This design was run with a modified .lib file in place of the original IHP SG13G2 PDK's. Gate delays, capacitances and power were changed (see the excerpt below), so these are not the results of the original IHP SG13G2. The PDK's .lef, .gds and wire RC files are unchanged.

==> src/rtl/supervisor_pkg.sv <==
// supervisor_pkg: shared FSM state type and counter width for the test supervisor
package supervisor_pkg;
   localparam int CYCLE_W = 32;
   typedef enum logic [1:0] {HOLD, RUN, DONE} state_t;
endpackage

==> src/rtl/sup_counter.sv <==
// sup_counter: W-bit up counter with synchronous clear, enable and terminal compare
//   clock  : rising-edge clock
//   clr_i  : synchronous clear (wins over en_i)
//   en_i   : count enable
//   term_i : terminal value; hit_o is high while the count equals it
//   cnt_o  : registered count
module sup_counter
   import supervisor_pkg::*;
#(
   parameter int W = CYCLE_W
) (
   input  logic         clock,
   input  logic         clr_i,
   input  logic         en_i,
   input  logic [W-1:0] term_i,
   output logic [W-1:0] cnt_o,
   output logic         hit_o
);
   logic [W-1:0] cnt_q;
   always_ff @(posedge clock)
      cnt_q <= clr_i ? '0 : en_i ? cnt_q + W'(1) : cnt_q;
   assign cnt_o = cnt_q;
   assign hit_o = cnt_q == term_i;
endmodule

==> config.mk <==
export PLATFORM = ihp-sg13g2
export DESIGN_NAME = sup_counter
export DESIGN_NICKNAME = d
export VERILOG_FILES = /design/src/rtl/supervisor_pkg.sv /design/src/rtl/sup_counter.sv
export SDC_FILE = /design/constraint.sdc
export NUM_CORES = 1
export LEC_CHECK = 0
export BUFFER_PORTS_ARGS = -buffer_cell sg13g2_buf_2
export CORE_MARGIN = 30
export CORE_UTILIZATION = 25
export DETAILED_ROUTE_END_ITERATION = 8
export GPL_TIMING_DRIVEN = 0
export HOLD_SLACK_MARGIN = 0.1
export LIB_FILES = /design/modified/sg13g2_stdcell_typ_1p20V_25C.lib
export PLACE_DENSITY_LB_ADDON = 0.3
export SYNTH_ARGS = -nofsm -noshare
export SYNTH_HDL_FRONTEND = slang
export SYNTH_SLANG_ARGS = --single-unit
==> constraint.sdc <==
create_clock -name clock -period 1.85 [get_ports clock]
set_clock_uncertainty 0.05 [all_clocks]
set_input_delay 0.0925 -clock clock [delete_from_list [all_inputs] [get_ports clock]]
set_output_delay 0.0925 -clock clock [all_outputs]
set_load 0.02 [all_outputs]
==> ihp-sg13g2_excerpts/config.mk <==
# Some lines of ihp-sg13g2/config.mk
# A value set with ?= is a default, which the design's own settings replace.
export DONT_USE_CELLS += \
sg13g2_lgcp_1 \
sg13g2_sighold \
sg13g2_slgcp_1 \
sg13g2_dfrbp_2
export IO_PLACER_V ?= Metal2
export IO_PLACER_H ?= Metal3
export CORE_MARGIN ?= 17.5
export PLACE_DENSITY ?= 0.65
export MIN_ROUTING_LAYER    ?= Metal2
export MAX_ROUTING_LAYER    ?= Metal5
==> ihp-sg13g2_excerpts/tech.lef <==
# Some lines of ihp-sg13g2/lef/sg13g2_tech.lef
LAYER Metal2
  TYPE ROUTING ;
  DIRECTION VERTICAL ;
  PITCH 0.48 ;
  WIDTH 0.20 ;
END Metal2
LAYER Metal3
  TYPE ROUTING ;
  DIRECTION HORIZONTAL ;
  PITCH 0.42 ;
  WIDTH 0.20 ;
END Metal3
LAYER Metal4
  TYPE ROUTING ;
  DIRECTION VERTICAL ;
  PITCH 0.48 ;
  WIDTH 0.20 ;
END Metal4
LAYER Metal5
  TYPE ROUTING ;
  DIRECTION HORIZONTAL ;
  PITCH 0.42 ;
  WIDTH 0.20 ;
END Metal5
# Some lines of ihp-sg13g2/lef/sg13g2_stdcell.lef
SITE CoreSite
  CLASS CORE ;
  SIZE 0.48 BY 3.78 ;
END CoreSite
==> ihp-sg13g2_excerpts/setRC.tcl <==
# Some lines of ihp-sg13g2/setRC.tcl
# Resistance in kohm and capacitance in pF, per um of wire. Final timing uses extracted values instead.
set_layer_rc -layer Metal2 -resistance 2.53519E-03 -capacitance 1.69121E-04
set_layer_rc -layer Metal3 -resistance 1.54329E-03 -capacitance 1.82832E-04
set_layer_rc -layer Metal4 -resistance 6.31424E-04 -capacitance 1.66454E-04
set_layer_rc -layer Metal5 -resistance 6.84051E-04 -capacitance 8.57431E-05
set_wire_rc -signal -resistance 2.07259E-03 -capacitance 1.73072E-04
set_wire_rc -clock -resistance 2.48603E-03 -capacitance 1.44812E-04
==> ihp-sg13g2_excerpts/modified/cells.lib <==
/* Modified .lib (not the original IHP SG13G2 values) */
/* An excerpt, not the whole library; the values are the modified ones that the flow read. It holds,
   for a selection of cell families, the type with the most total area after synthesis of the first
   run. Some cells of the worst setup path after synthesis of the first run are included. Some of
   that path's arcs have their delay table, with only the index points near the path's slews and
   loads. The other tables are samples, cut to their first index points. Everything else is left
   out. */
/* /design/modified/sg13g2_stdcell_typ_1p20V_25C.lib (modified) */
library (sg13g2_stdcell_typ_1p20V_25C) {
  delay_model : table_lookup;
  capacitive_load_unit (1,pf);
  leakage_power_unit : "1pW";
  time_unit : "1ns";
  voltage_unit : "1V";
  nom_voltage : 1.2;
  power_lut_template (POWER_7x7ds1) {
    variable_1 : input_transition_time;
    variable_2 : total_output_net_capacitance;
  }
  lu_table_template (TIMING_DELAY_7x7ds1) {
    variable_1 : input_net_transition;
    variable_2 : total_output_net_capacitance;
  }
  power_lut_template (passive_POWER_7x1ds1) {
    variable_1 : input_transition_time;
  }
  cell (sg13g2_a21oi_1) {
    area : 9.072;
    cell_leakage_power : 59.528;
    pin (Y) {
      direction : "output";
      function : "!((A1*A2)+B1)";
    }
    pin (A1) {
      direction : "input";
      capacitance : 0.00271253;
    }
    pin (A2) {
      direction : "input";
      capacitance : 0.00274454;
    }
    pin (B1) {
      direction : "input";
      capacitance : 0.00259046;
    }
  }
  cell (sg13g2_a21oi_2) {
    area : 14.5152;
    pin (Y) {
      direction : "output";
      function : "!((A1*A2)+B1)";
      timing () {
        related_pin : "A2";
        timing_sense : negative_unate;
        timing_type : combinational;
        cell_rise (TIMING_DELAY_7x7ds1) {
          index_1 ("0.0186, 0.0966, 0.174");
          index_2 ("0.001, 0.0468");
          values ( \
            "0.0489556, 0.178294", \
            "0.0754067, 0.210102", \
            "0.0907537, 0.236823" \
          );
        }
      }
    }
    pin (A1) {
      direction : "input";
      capacitance : 0.00523174;
    }
    pin (A2) {
      direction : "input";
      capacitance : 0.00547225;
    }
    pin (B1) {
      direction : "input";
      capacitance : 0.0050761;
    }
  }
  cell (sg13g2_and4_1) {
    area : 14.5152;
    cell_leakage_power : 118.489;
    pin (X) {
      direction : "output";
      function : "(A*B*C*D)";
      timing () {
        related_pin : "C";
        timing_sense : positive_unate;
        timing_type : combinational;
        cell_rise (TIMING_DELAY_7x7ds1) {
          index_1 ("0.0186, 0.0966");
          index_2 ("0.001, 0.0234, 0.039");
          values ( \
            "0.156029, 0.251726, 0.303614", \
            "0.188583, 0.284612, 0.336867" \
          );
        }
      }
    }
    pin (A) {
      direction : "input";
      capacitance : 0.00199061;
    }
    pin (B) {
      direction : "input";
      capacitance : 0.00209646;
    }
    pin (C) {
      direction : "input";
      capacitance : 0.0020926;
    }
    pin (D) {
      direction : "input";
      capacitance : 0.00209929;
    }
  }
  cell (sg13g2_buf_1) {
    area : 7.2576;
    cell_leakage_power : 58.468;
    pin (X) {
      direction : "output";
      function : "A";
    }
    pin (A) {
      direction : "input";
      capacitance : 0.00201442;
    }
  }
  cell (sg13g2_buf_2) {
    area : 9.072;
    pin (X) {
      direction : "output";
      function : "A";
      timing () {
        related_pin : "A";
        timing_sense : positive_unate;
        timing_type : combinational;
        cell_rise (TIMING_DELAY_7x7ds1) {
          index_1 ("0.0186, 0.0966");
          index_2 ("0.001, 0.0468, 0.078");
          values ( \
            "0.044294, 0.0996996, 0.134274", \
            "0.0738716, 0.130131, 0.164668" \
          );
        }
      }
    }
    pin (A) {
      direction : "input";
      capacitance : 0.00233114;
    }
  }
  cell (sg13g2_dfrbpq_1) {
    area : 48.9888;
    cell_leakage_power : 311.415;
    pin (Q) {
      direction : "output";
      function : "IQ";
      timing () {
        related_pin : "CLK";
        timing_sense : non_unate;
        timing_type : rising_edge;
        cell_rise (TIMING_DELAY_7x7ds1) {
          index_1 ("0.0186, 0.0966, 0.174");
          index_2 ("0.001, 0.0234, 0.039");
          values ( \
            "0.176633, 0.250358, 0.299305", \
            "0.219088, 0.293463, 0.342541", \
            "0.248094, 0.322332, 0.371398" \
          );
        }
      }
    }
    pin (CLK) {
      direction : "input";
      capacitance : 0.00271429;
      internal_power () {
        rise_power (passive_POWER_7x1ds1) {
          index_1 ("0.0186, 0.0966");
          values ( \
            "0.0140294, 0.0135388" \
          );
        }
      }
    }
    pin (D) {
      direction : "input";
      capacitance : 0.00139123;
    }
    pin (RESET_B) {
      direction : "input";
      capacitance : 0.00498493;
    }
    ff (IQ,IQN) {
      clear : "RESET_B'";
      clocked_on : "CLK";
      next_state : "D";
    }
  }
  cell (sg13g2_inv_1) {
    area : 5.4432;
    cell_leakage_power : 52.9227;
    pin (Y) {
      direction : "output";
      function : "!(A)";
      timing () {
        related_pin : "A";
        timing_sense : negative_unate;
        timing_type : combinational;
        cell_rise (TIMING_DELAY_7x7ds1) {
          index_1 ("0.0186, 0.0966");
          index_2 ("0.001, 0.0234, 0.039");
          values ( \
            "0.020976, 0.0865948, 0.1307", \
            "0.0406301, 0.129927, 0.175789" \
          );
        }
      }
    }
    pin (A) {
      direction : "input";
      capacitance : 0.00229396;
    }
  }
  cell (sg13g2_nand4_1) {
    area : 10.8864;
    cell_leakage_power : 53.1116;
    pin (Y) {
      direction : "output";
      function : "!(A*B*C*D)";
      timing () {
        related_pin : "C";
        timing_sense : negative_unate;
        timing_type : combinational;
        cell_fall (TIMING_DELAY_7x7ds1) {
          index_1 ("0.0186, 0.0966");
          index_2 ("0.001, 0.0234");
          values ( \
            "0.0546409, 0.177409", \
            "0.0723396, 0.1981" \
          );
        }
      }
    }
    pin (A) {
      direction : "input";
      capacitance : 0.00264135;
    }
    pin (B) {
      direction : "input";
      capacitance : 0.00276951;
    }
    pin (C) {
      direction : "input";
      capacitance : 0.00278674;
    }
    pin (D) {
      direction : "input";
      capacitance : 0.00275939;
    }
  }
  cell (sg13g2_nor2_1) {
    area : 7.2576;
    cell_leakage_power : 39.8033;
    pin (Y) {
      direction : "output";
      function : "!(A+B)";
      timing () {
        related_pin : "A";
        timing_sense : negative_unate;
        timing_type : combinational;
        cell_rise (TIMING_DELAY_7x7ds1) {
          index_1 ("0.0186, 0.0966");
          index_2 ("0.001, 0.0234");
          values ( \
            "0.0339778, 0.140063", \
            "0.0531446, 0.165272" \
          );
        }
      }
      internal_power () {
        related_pin : "B";
        rise_power (POWER_7x7ds1) {
          index_1 ("0.0186, 0.0966, 0.174");
          index_2 ("0.001, 0.0234, 0.039");
          values ( \
            "0.00184645, 0.0021918, 0.00219388", \
            "0.00177749, 0.00198243, 0.00201179", \
            "0.00190487, 0.00196415, 0.00197988" \
          );
        }
      }
    }
    pin (A) {
      direction : "input";
      capacitance : 0.00301027;
    }
    pin (B) {
      direction : "input";
      capacitance : 0.00288987;
    }
  }
  cell (sg13g2_o21ai_1) {
    area : 9.072;
    cell_leakage_power : 101.312;
    pin (Y) {
      direction : "output";
      function : "!((A1+A2)*B1)";
      timing () {
        related_pin : "A1";
        timing_sense : negative_unate;
        timing_type : combinational;
        cell_rise (TIMING_DELAY_7x7ds1) {
          index_1 ("0.0186, 0.0966, 0.174");
          index_2 ("0.001, 0.0234");
          values ( \
            "0.043447, 0.145358", \
            "0.0619764, 0.166421", \
            "0.0740246, 0.184447" \
          );
        }
      }
    }
    pin (A1) {
      direction : "input";
      capacitance : 0.00364127;
    }
    pin (A2) {
      direction : "input";
      capacitance : 0.00360785;
    }
    pin (B1) {
      direction : "input";
      capacitance : 0.0034664;
    }
  }
  cell (sg13g2_or3_1) {
    area : 12.7008;
    cell_leakage_power : 90.223;
    pin (X) {
      direction : "output";
      function : "(A+B+C)";
      timing () {
        related_pin : "C";
        timing_sense : positive_unate;
        timing_type : combinational;
        cell_fall (TIMING_DELAY_7x7ds1) {
          index_1 ("0.0966, 0.174");
          index_2 ("0.001, 0.0234");
          values ( \
            "0.139892, 0.214509", \
            "0.162721, 0.238633" \
          );
        }
      }
    }
    pin (A) {
      direction : "input";
      capacitance : 0.00241263;
    }
    pin (B) {
      direction : "input";
      capacitance : 0.0023507;
    }
    pin (C) {
      direction : "input";
      capacitance : 0.00223486;
    }
  }
  cell (sg13g2_tiehi) {
    area : 7.2576;
    cell_leakage_power : 23.8071;
    pin (L_HI) {
      direction : "output";
      function : "1";
    }
  }
  cell (sg13g2_xor2_1) {
    area : 14.5152;
    cell_leakage_power : 86.864;
    pin (X) {
      direction : "output";
      function : "(A^B)";
      timing () {
        related_pin : "A";
        timing_sense : non_unate;
        timing_type : combinational;
        cell_rise (TIMING_DELAY_7x7ds1) {
          index_1 ("0.0186, 0.0966, 0.174");
          index_2 ("0.001, 0.0234");
          values ( \
            "0.0387593, 0.12584", \
            "0.0576441, 0.147686", \
            "0.069201, 0.166076" \
          );
        }
      }
      internal_power () {
        related_pin : "B";
        rise_power (POWER_7x7ds1) {
          index_1 ("0.0186, 0.0966");
          index_2 ("0.001, 0.0234, 0.039");
          values ( \
            "0.0109839, 0.0103367, 0.0100021", \
            "0.00990672, 0.00982091, 0.00960473" \
          );
        }
      }
    }
    pin (A) {
      direction : "input";
      capacitance : 0.00574527;
    }
    pin (B) {
      direction : "input";
      capacitance : 0.00513561;
    }
  }
}
# results with the modified .lib
The excerpt's cells in the synthesized netlist of the first run
- cells by type (library cell ; count ; total area (um^2)):
    dfrbpq_1 ; 32 ; 1567.6
    xor2_1 ; 49 ; 711.2
    nor2_1 ; 27 ; 196.0
    nand4_1 ; 12 ; 130.6
    or3_1 ; 7 ; 88.9
    o21ai_1 ; 7 ; 63.5
    and4_1 ; 4 ; 58.1
    a21oi_1 ; 5 ; 45.4
    buf_1 ; 6 ; 43.5
    a21oi_2 ; 2 ; 29.0
    inv_1 ; 5 ; 27.2
    buf_2 ; 2 ; 18.1
    tiehi ; 1 ; 7.3
    other types (9) ; 44 ; 451.8
    total ; 203 ; 3438.3

Cell delays on the worst setup path before layout of the first run
Ideal clock, no wire load.
- path type: register to register
- launch clock arrival: 0.0000 ns
- arc by arc (library cell ; pins ; edges ; slew at the input (ns) ; fanout ; load capacitance (pF) ; arc delay (ns)):
    dfrbpq_1 ; CLK to Q ; rise to rise ; 0.0000 ; 6 ; 0.0388 ; 0.2882
    and4_1 ; B to X ; rise to rise ; 0.1860 ; 1 ; 0.0024 ; 0.2169
    buf_2 ; A to X ; rise to rise ; 0.0451 ; 5 ; 0.0158 ; 0.0723
    and4_1 ; C to X ; rise to rise ; 0.0353 ; 1 ; 0.0034 ; 0.1734
    buf_4 ; A to X ; rise to rise ; 0.0501 ; 9 ; 0.0244 ; 0.0845
    nand4_1 ; C to Y ; rise to fall ; 0.0336 ; 5 ; 0.0162 ; 0.1416
    or3_1 ; C to X ; fall to fall ; 0.1495 ; 1 ; 0.0054 ; 0.1703
    a21oi_2 ; A2 to Y ; fall to rise ; 0.0430 ; 1 ; 0.0014 ; 0.0583
- arrival time: 1.2055 ns
- data required time: 1.6613 ns
- setup slack: 0.4557 ns

# results with the modified .lib
==> results.ini, run 1 <==
[run_status]
status=complete, no violations

[synthesis]
syn_avg_cell_area_um2=16.9
synth_compound_area_frac=0.0401
synth-xor-area-share=0.241
synth.ff_latch_count=32
synth_cell_types=22
synth_comb_area_leader=XOR/XNOR gates
synthFlopType=dfrbpq_1
yosysWarnings=1
synthMuxAreaShare=0
seq_area_frac_synth=0.456
synthCells=203
netlist_area_um2=3440
synthSimpleGateAreaFrac=0.231

[timing]
drv_fanout=0
min_period_ns=1.62
holdWs_ns=0.301
setup_viol=0
max_freq_mhz=617
tns_ns=0
max_slew_margin=0.920
finalCritPeriodShare=0.876
finalHoldViolations=0
tightest_slew_ns=0.200
drv_slew=0
rsz0062_at_grt=false

[place]
dp_hpwl_mm=7.71
io_buffers=66
gp_congestion=0.534
dp.cells=306

[finish]
multi_input_area_um2=1760
final_nets=354
largest_reg_flops=32
final_cells=317
drive_gt1_frac=0.252
regArea_um2=1570
n_antenna_cell=0
fin_util=0.338
nFillCells=889
syn2layout_area_growth_pct=30.0

[critical_path]
crit_buf_inv=5
required_ns=1.84
worst_setup_path_end_kind=flop
cp_top_family=buffers and inverters
crit_type=reg2reg
start_kind=flop
cp_max_fo=8
cpMaxStageDelayCell=dfrbpq_1
path_cells=and4_1, buf_2, and4_1, buf_4, buf_1, buf_1, buf_1, nand4_1, xor2_1, nor2_1
rrSetupSlack_ns=0.23
cp_data_arrival_time_ns=1.61
crit_top_cell=buf_1
slowest_delay_ns=0.26

[power_and_ir_drop]
netSwitchingFraction=0.120
cell_internal_pwr_mw=1.51
p_comb_frac=0.057
power.switching_uw=206
clkPwrFrac=0.242
pwr-share-seq=0.700
ir_drop_mv=2.50
static-leakage-power_nw=238
p_per_area_nw_per_um2=384

[floorplan]
die_h_um=177
io_pins=68
fp.dieW_um=177
die_area_um2=31400
rows=30
taps=0
core_um2=13200
start_util=0.260

[grt]
grt.total_usage=0.0396
overflow=0
grt_max_degree=9
grt_pass1_wl_mm=13.0
grt_pass1_vias=1741
antenna_found_initial=0

[routing]
wl_metal4_um=53
via_count=1630
viasPerCell=5.14
post_drt_wl_per_cell_um=28.7
top_layer_used=Metal4
drc=0
wl_metal3_mm=4.48
drt_iter0_markers=60
metal2_length_mm=4.57
postRouteAntennaNets=0
drt_pass1_iterations=4
routed_wl_mm=9.10

[clock_network]
clock_path_buffers=2
clkLatencyLatePin_ns=0.17
cts_inserted_buffers=9
cts_tree=done
postCtsSetupBuffers=0
htreeDepth=3
root_buffer=buf_4
clk_pin_slew_ns=0.03
cts.sinks=32

[hold_path]
min_path_type=reg2reg

[run]
drv_cap=0

==> kinds of logic (layout without fill, tap and decap cells) <==
| family | Yosys count | after routing |
|---|---|---|
| and+or+nand+nor | 85 | 85 |
| buffers and inverters | 14 | 97 |
| AOI/OAI and AO/OA | 14 | 14 |
| DFF | 32 | 32 |
| other | 1 | 32 |
| xor gates and xnor gates | 57 | 57 |
==> tightest hold or removal path, delay by kind of cell (launching register included) <==
kind	cells	cell delay [ns]
flip-flops	1	0.23
AND/OR/NAND/NOR	1	0.02
XOR/XNOR	1	0.06
==> layout by cell type (no fill, tap or decap), drive strengths merged, types with 2 or more instances in the layout <==
cell type,n
nand2,9
o21ai,7
nor4,9
nor2,27
dlygate4sd3,2
dfrbpq,32
nand3,10
and2,3
xor2,49
buf,90
nand4,12
nor2b,2
or3,7
tiehi,32
xnor2,8
and4,4
a21oi,7
inv,5
==> final timing paths <==
kind	cells after the start	startpoint	to
worst max register to register	10	cnt_o[1]	cnt_o[21]
worst min register to register	2	cnt_o[2]	cnt_o[2]
worst min-delay path	2	cnt_o[2]	cnt_o[2]
worst max-delay path	10	cnt_o[1]	cnt_o[21]
==> power by group through the flow <==
stage               sequential (mW)  combinational (mW)  clock (mW)
floorplan                      1.21              0.0419           0
global placement               1.21              0.0923           0
detailed placement             1.21              0.0953           0
CTS                            1.20              0.0990       0.428
global route                   1.20               0.107       0.456
finish                         1.20              0.0985       0.416
==> metrics by stage <==
stage | power (mW) | setup WS [ns] | cell area [um^2]
5_1_grt | 1.76 | 0.0991 | 4470
6_report | 1.72 | 0.229 | 4470
3_3_place_gp | 1.30 | 0.373 | 4260
3_5_place_dp | 1.31 | 0.204 | 4310
4_1_cts | 1.73 | 0.190 | 4470
2_1_floorplan | 1.25 | 0.456 | 3660
==> repair_timing <==
item	4_1_cts	5_1_grt
endpoints found under the hold margin	5	0
hold buffers	2	0
resized for setup	0	0
==> synth_stat cells (4+ instances only) <==
library cell | n | area [um^2]
nand2_1 | 9 | 65.3
dfrbpq_1 | 32 | 1570
o21ai_1 | 7 | 63.5
or3_1 | 7 | 88.9
nor2_1 | 27 | 196
a21oi_1 | 5 | 45.4
nor4_1 | 9 | 98.0
and4_1 | 4 | 58.1
xnor2_1 | 8 | 116
nand3_1 | 10 | 90.7
inv_1 | 5 | 27.2
xor2_1 | 49 | 711
nand4_1 | 12 | 131
buf_1 | 6 | 43.5
==> area by class of cell <==
class                   instances  share of cell area
tie cells                      32              0.0520
inverters                       5             0.00609
plain buffers                   9              0.0171
flip-flops and latches         32               0.351
clock buffers                   9              0.0292
multi-input cells             156               0.394
repair buffers                 74               0.151
==> layer usage <==
layer,GRT usage,vias up
Metal3,0.0701,15
Metal4,0,0
Metal1,-,911
Metal2,0.0900,704
Metal5,0,-
No activity file was read; power rests on OpenSTA's default activity.
==> run 2, diff against run 1 <==
==> constraint.sdc (replaced) <==
create_clock -name clock -period 1.85 [get_ports clock]
set_clock_uncertainty 0.05 [all_clocks]
set_input_delay 0.185 -clock clock [delete_from_list [all_inputs] [get_ports clock]]
set_output_delay 0.185 -clock clock [all_outputs]
set_load 0.02 [all_outputs]
# results with the modified .lib
==> results.ini, run 2 (synthesis results as in run 1) <==
[critical_path]
path_cells=and4_1, buf_2, and4_1, buf_4, buf_1, buf_1, buf_1, nand4_1, xor2_1, nor2_1
rrSetupSlack_ns=0.22
cp_data_arrival_time_ns=1.62
start_kind=flop
crit_top_cell=buf_1
required_ns=1.84
worst_setup_path_end_kind=flop
slowest_delay_ns=0.27
r2r_start=cnt_o[1]
crit_buf_inv=5
crit_type=reg2reg
timing.rr.end=cnt_o[21]
cp_max_fo=8
cpMaxStageDelayCell=dfrbpq_1
cp_top_family=buffers and inverters
r2r_cells=10

[power_and_ir_drop]
ir_drop_mv=2.49
static-leakage-power_nw=238
p_per_area_nw_per_um2=386
total_power_mw=1.71

[clock_network]
cts_inserted_buffers=9
hold_buffers=0
postCtsSetupBuffers=0
htreeDepth=3
cts_tree=done
clk_pin_slew_ns=0.03
clock_path_buffers=2
cts_resized=0
root_buffer=buf_4
clkLatencyLatePin_ns=0.17
cts.sinks=32

[timing]
rsz0062_at_grt=false
finalCritPeriodShare=0.881
tightest_slew_ns=0.198
drv_slew=0
finalHoldViolations=0
max_freq_mhz=613
setup_viol=0
tns_ns=0
drv_fanout=0
setup_ws_ns=0.219
min_period_ns=1.63
max_slew_margin=0.921

[routing]
drt_pass1_iterations=4
postRouteAntennaNets=0
post_drt_wl_per_cell_um=28.9
drc=0
routed_wl_mm=9.11
via_count=1630
viasPerCell=5.17
drt_iter0_markers=65

[grt]
antenna_found_initial=0
use_metal4=0
grt_pass1_wl_mm=13.0
use_metal2=0.0898
grt_pass1_vias=1731
grtUsagemetal3=0.0701
grt.total_usage=0.0395
grt_max_degree=9
overflow=0
busiest_layer=Metal2

[floorplan]
die_h_um=177
rows=30
io_pins=68
die_area_um2=31400
core_um2=13200
taps=0
fp.dieW_um=177
start_util=0.260

[run_status]
status=complete, no violations

[place]
io_buffers=66
dp_hpwl_mm=7.71
gp_congestion=0.534
post-place-ws_ns=0.204

[finish]
final_common_cell=buf_2
final_cell_mix=buf_2, xor2_1, dfrbpq_1, tiehi, nor2_1
n_antenna_cell=0
final_nets=352
drive_gt1_frac=0.254
syn2layout_area_growth_pct=29.0
nFillCells=895
largest_reg_flops=32

[hold_path]
min_delay_path_depth=3
min_delay_worst_endpoint=cnt_o[0]
min_path_type=in2reg
min-delay-start=en_i

[run]
drv_cap=0

==> run 2: metrics by stage <==
step | utilization | std cells | hold slack [ns] | area [um^2]
2_1_floorplan | - | 234 | 0.233 | 3660
3_3_place_gp | 0.322 | 300 | 0.285 | 4260
3_5_place_dp | 0.326 | 306 | 0.295 | 4310
4_1_cts | 0.335 | 315 | 0.130 | 4440
5_1_grt | 0.335 | 315 | 0.124 | 4440
6_report | 0.335 | 315 | 0.134 | 4440
==> run 2: where the power goes <==
part | internal (mW) | switching (mW)
Sequential | 1.20 | 0.00403
Clock | 0.255 | 0.162
Combinational | 0.0545 | 0.0400
Total | 1.51 | 0.206
==> run 2: worst register-to-register path: stages (launching register included) <==
cell,delay (ns)
dfrbpq_1,0.27
and4_1,0.22
buf_2,0.09
and4_1,0.18
buf_4,0.08
buf_1,0.14
buf_1,0.11
buf_1,0.15
nand4_1,0.11
xor2_1,0.07
nor2_1,0.04
==> run 2: worst max-delay path by stage <==
stage | to | depth (start not counted) | slack [ns] | start
after detailed placement | cnt_o[21] | 10 | 0.20 | cnt_o[1]
after global placement | cnt_o[27] | 6 | 0.37 | cnt_o[8]
after global routing | cnt_o[21] | 10 | 0.09 | cnt_o[1]
after CTS | cnt_o[9] | 10 | 0.19 | cnt_o[1]
after floorplan | cnt_o[27] | 7 | 0.46 | cnt_o[0]
final | cnt_o[21] | 10 | 0.22 | cnt_o[1]
==> run 2: area by class of cell <==
class                           instances  area (um^2)  share of cell area
Multi-Input combinational cell        156         1760               0.397
Sequential cell                        32         1570               0.353
Inverter                                5         27.2             0.00613
Tie cell                               32          232              0.0524
Timing Repair Buffer                   72          642               0.145
Clock buffer                            9          131              0.0294
Buffer                                  9         76.2              0.0172
==> run 2: routing by layer <==
layer / wire [um] / vias to the layer above
Metal3: 4470 / 28
Metal1: - / 908
Metal4: 151 / 2
Metal2: 4480 / 692
Metal5: 11 / -
==> run 3, diff against run 2 <==
Settings changed: CORE_ASPECT_RATIO set to 1.75.
# results with the modified .lib
==> results.ini, run 3 (synthesis results as in run 1) <==
[critical_path]
crit_type=reg2reg
required_ns=1.79
cp_data_arrival_time_ns=1.64
start_kind=flop
r2r_cells=10
cp_max_fo=8
timing.rr.end=cnt_o[21]
rrSetupSlack_ns=0.15
worst_setup_path_end_kind=flop
r2r_start=cnt_o[0]

[timing]
max_slew_margin=0.916
min_period_ns=1.70
finalCritPeriodShare=0.920
drv_fanout=0
tns_ns=0
tightest_slew_ns=0.212
setup_viol=0
drv_slew=0
rsz0062_at_grt=false
finalHoldViolations=0
max_freq_mhz=587
setup_ws_ns=0.148

[power_and_ir_drop]
total_power_mw=2.00
ir_drop_mv=2.05
static-leakage-power_nw=240
p_per_area_nw_per_um2=442

[run]
drv_cap=0

[finish]
final_cells=315
final_common_cell=buf_2
n_antenna_cell=0
final_cell_mix=buf_2, xor2_1, dfrbpq_1, tiehi, nor2_1
final_nets=352
fin_util=0.338
drive_gt1_frac=0.254
syn2layout_area_growth_pct=31.4
largest_reg_flops=32
nFillCells=909

[floorplan]
io_pins=68
die_h_um=215
rows=40
fp.dieW_um=149
core_um2=13400
start_util=0.257
taps=0
die_area_um2=32000

[grt]
grt_max_degree=9
antenna_found_initial=0
grt_pass1_wl_mm=13.2
overflow=0
grt.total_usage=0.0410
grt_pass1_vias=1744

[place]
dp.cells=306
gp_congestion=0.553
io_buffers=66
dp_hpwl_mm=7.94
post-place-ws_ns=0.147

[clock_network]
cts_inserted_buffers=9
cts_resized=0
cts_tree=done
clkLatencyLatePin_ns=0.13
cts.sinks=32
root_buffer=buf_8
htreeDepth=3
clock_path_buffers=2
clk_pin_slew_ns=0.02
postCtsSetupBuffers=0
hold_buffers=0

[routing]
postRouteAntennaNets=0
drt_iter0_markers=103
routed_wl_mm=9.37
post_drt_wl_per_cell_um=29.7
wl_metal3_mm=4.14
drc=0
metal2_length_mm=5.22
drt_pass1_iterations=4
viasPerCell=5.16
via_count=1624
wl_metal4_um=10

[run_status]
status=complete, no violations

[hold_path]
min_path_type=in2reg
min-delay-start=en_i
min_delay_worst_endpoint=cnt_o[0]
min_delay_path_depth=3

[run 3: cell types whose count changed in the layout (fill, tap and decap cells not counted)]
cell / delta
buf_4: -9
buf_8: +9
[run 3: cell type report]
type	instances	area [um^2]	share of cell area
timing repair buffer	72	642	0.142
buffer	9	76.2	0.0169
multi-input combinational	156	1760	0.390
inverter	5	27.2	0.00602
clock buffer	9	212	0.0470
tie	32	232	0.0514
sequential	32	1570	0.347
[run 3: through the flow]
stage | cell area [um^2] | hold WS [ns]
5_1_grt | 4520 | 0.187
4_1_cts | 4520 | 0.168
2_1_floorplan | 3660 | 0.233
3_5_place_dp | 4310 | 0.290
3_3_place_gp | 4260 | 0.286
6_report | 4520 | 0.177
[run 3: power by group]
part           switching, mW  internal [mW]
Sequential           0.00405           1.20
Clock                  0.184          0.510
Combinational         0.0426         0.0546
[run 3: worst max-delay path, cell delays in order (launching register included)]
cell and delay (ns):
dfrbpq_1 0.27, and4_1 0.24, buf_2 0.09, and4_1 0.19, buf_4 0.08, buf_1 0.14, buf_1 0.13, buf_1 0.16
nand4_1 0.11, xor2_1 0.08, nor2_1 0.04
[run 3: how the worst max path moves through the flow]
stage,startpoint,end,slack (ns)
detailed placement,cnt_o[0],cnt_o[21],0.15
global route,cnt_o[0],cnt_o[21],0.02
floorplan,cnt_o[0],cnt_o[27],0.46
CTS,cnt_o[0],cnt_o[21],0.13
global placement,cnt_o[0],cnt_o[27],0.33
finish,cnt_o[0],cnt_o[21],0.15
[run 3: routing by layer]
metal | track usage | share of wire
Metal2 | 0.104 | 0.56
Metal4 | 0 | 0.0011
Metal5 | 0 | 0
Metal3 | 0.0644 | 0.44
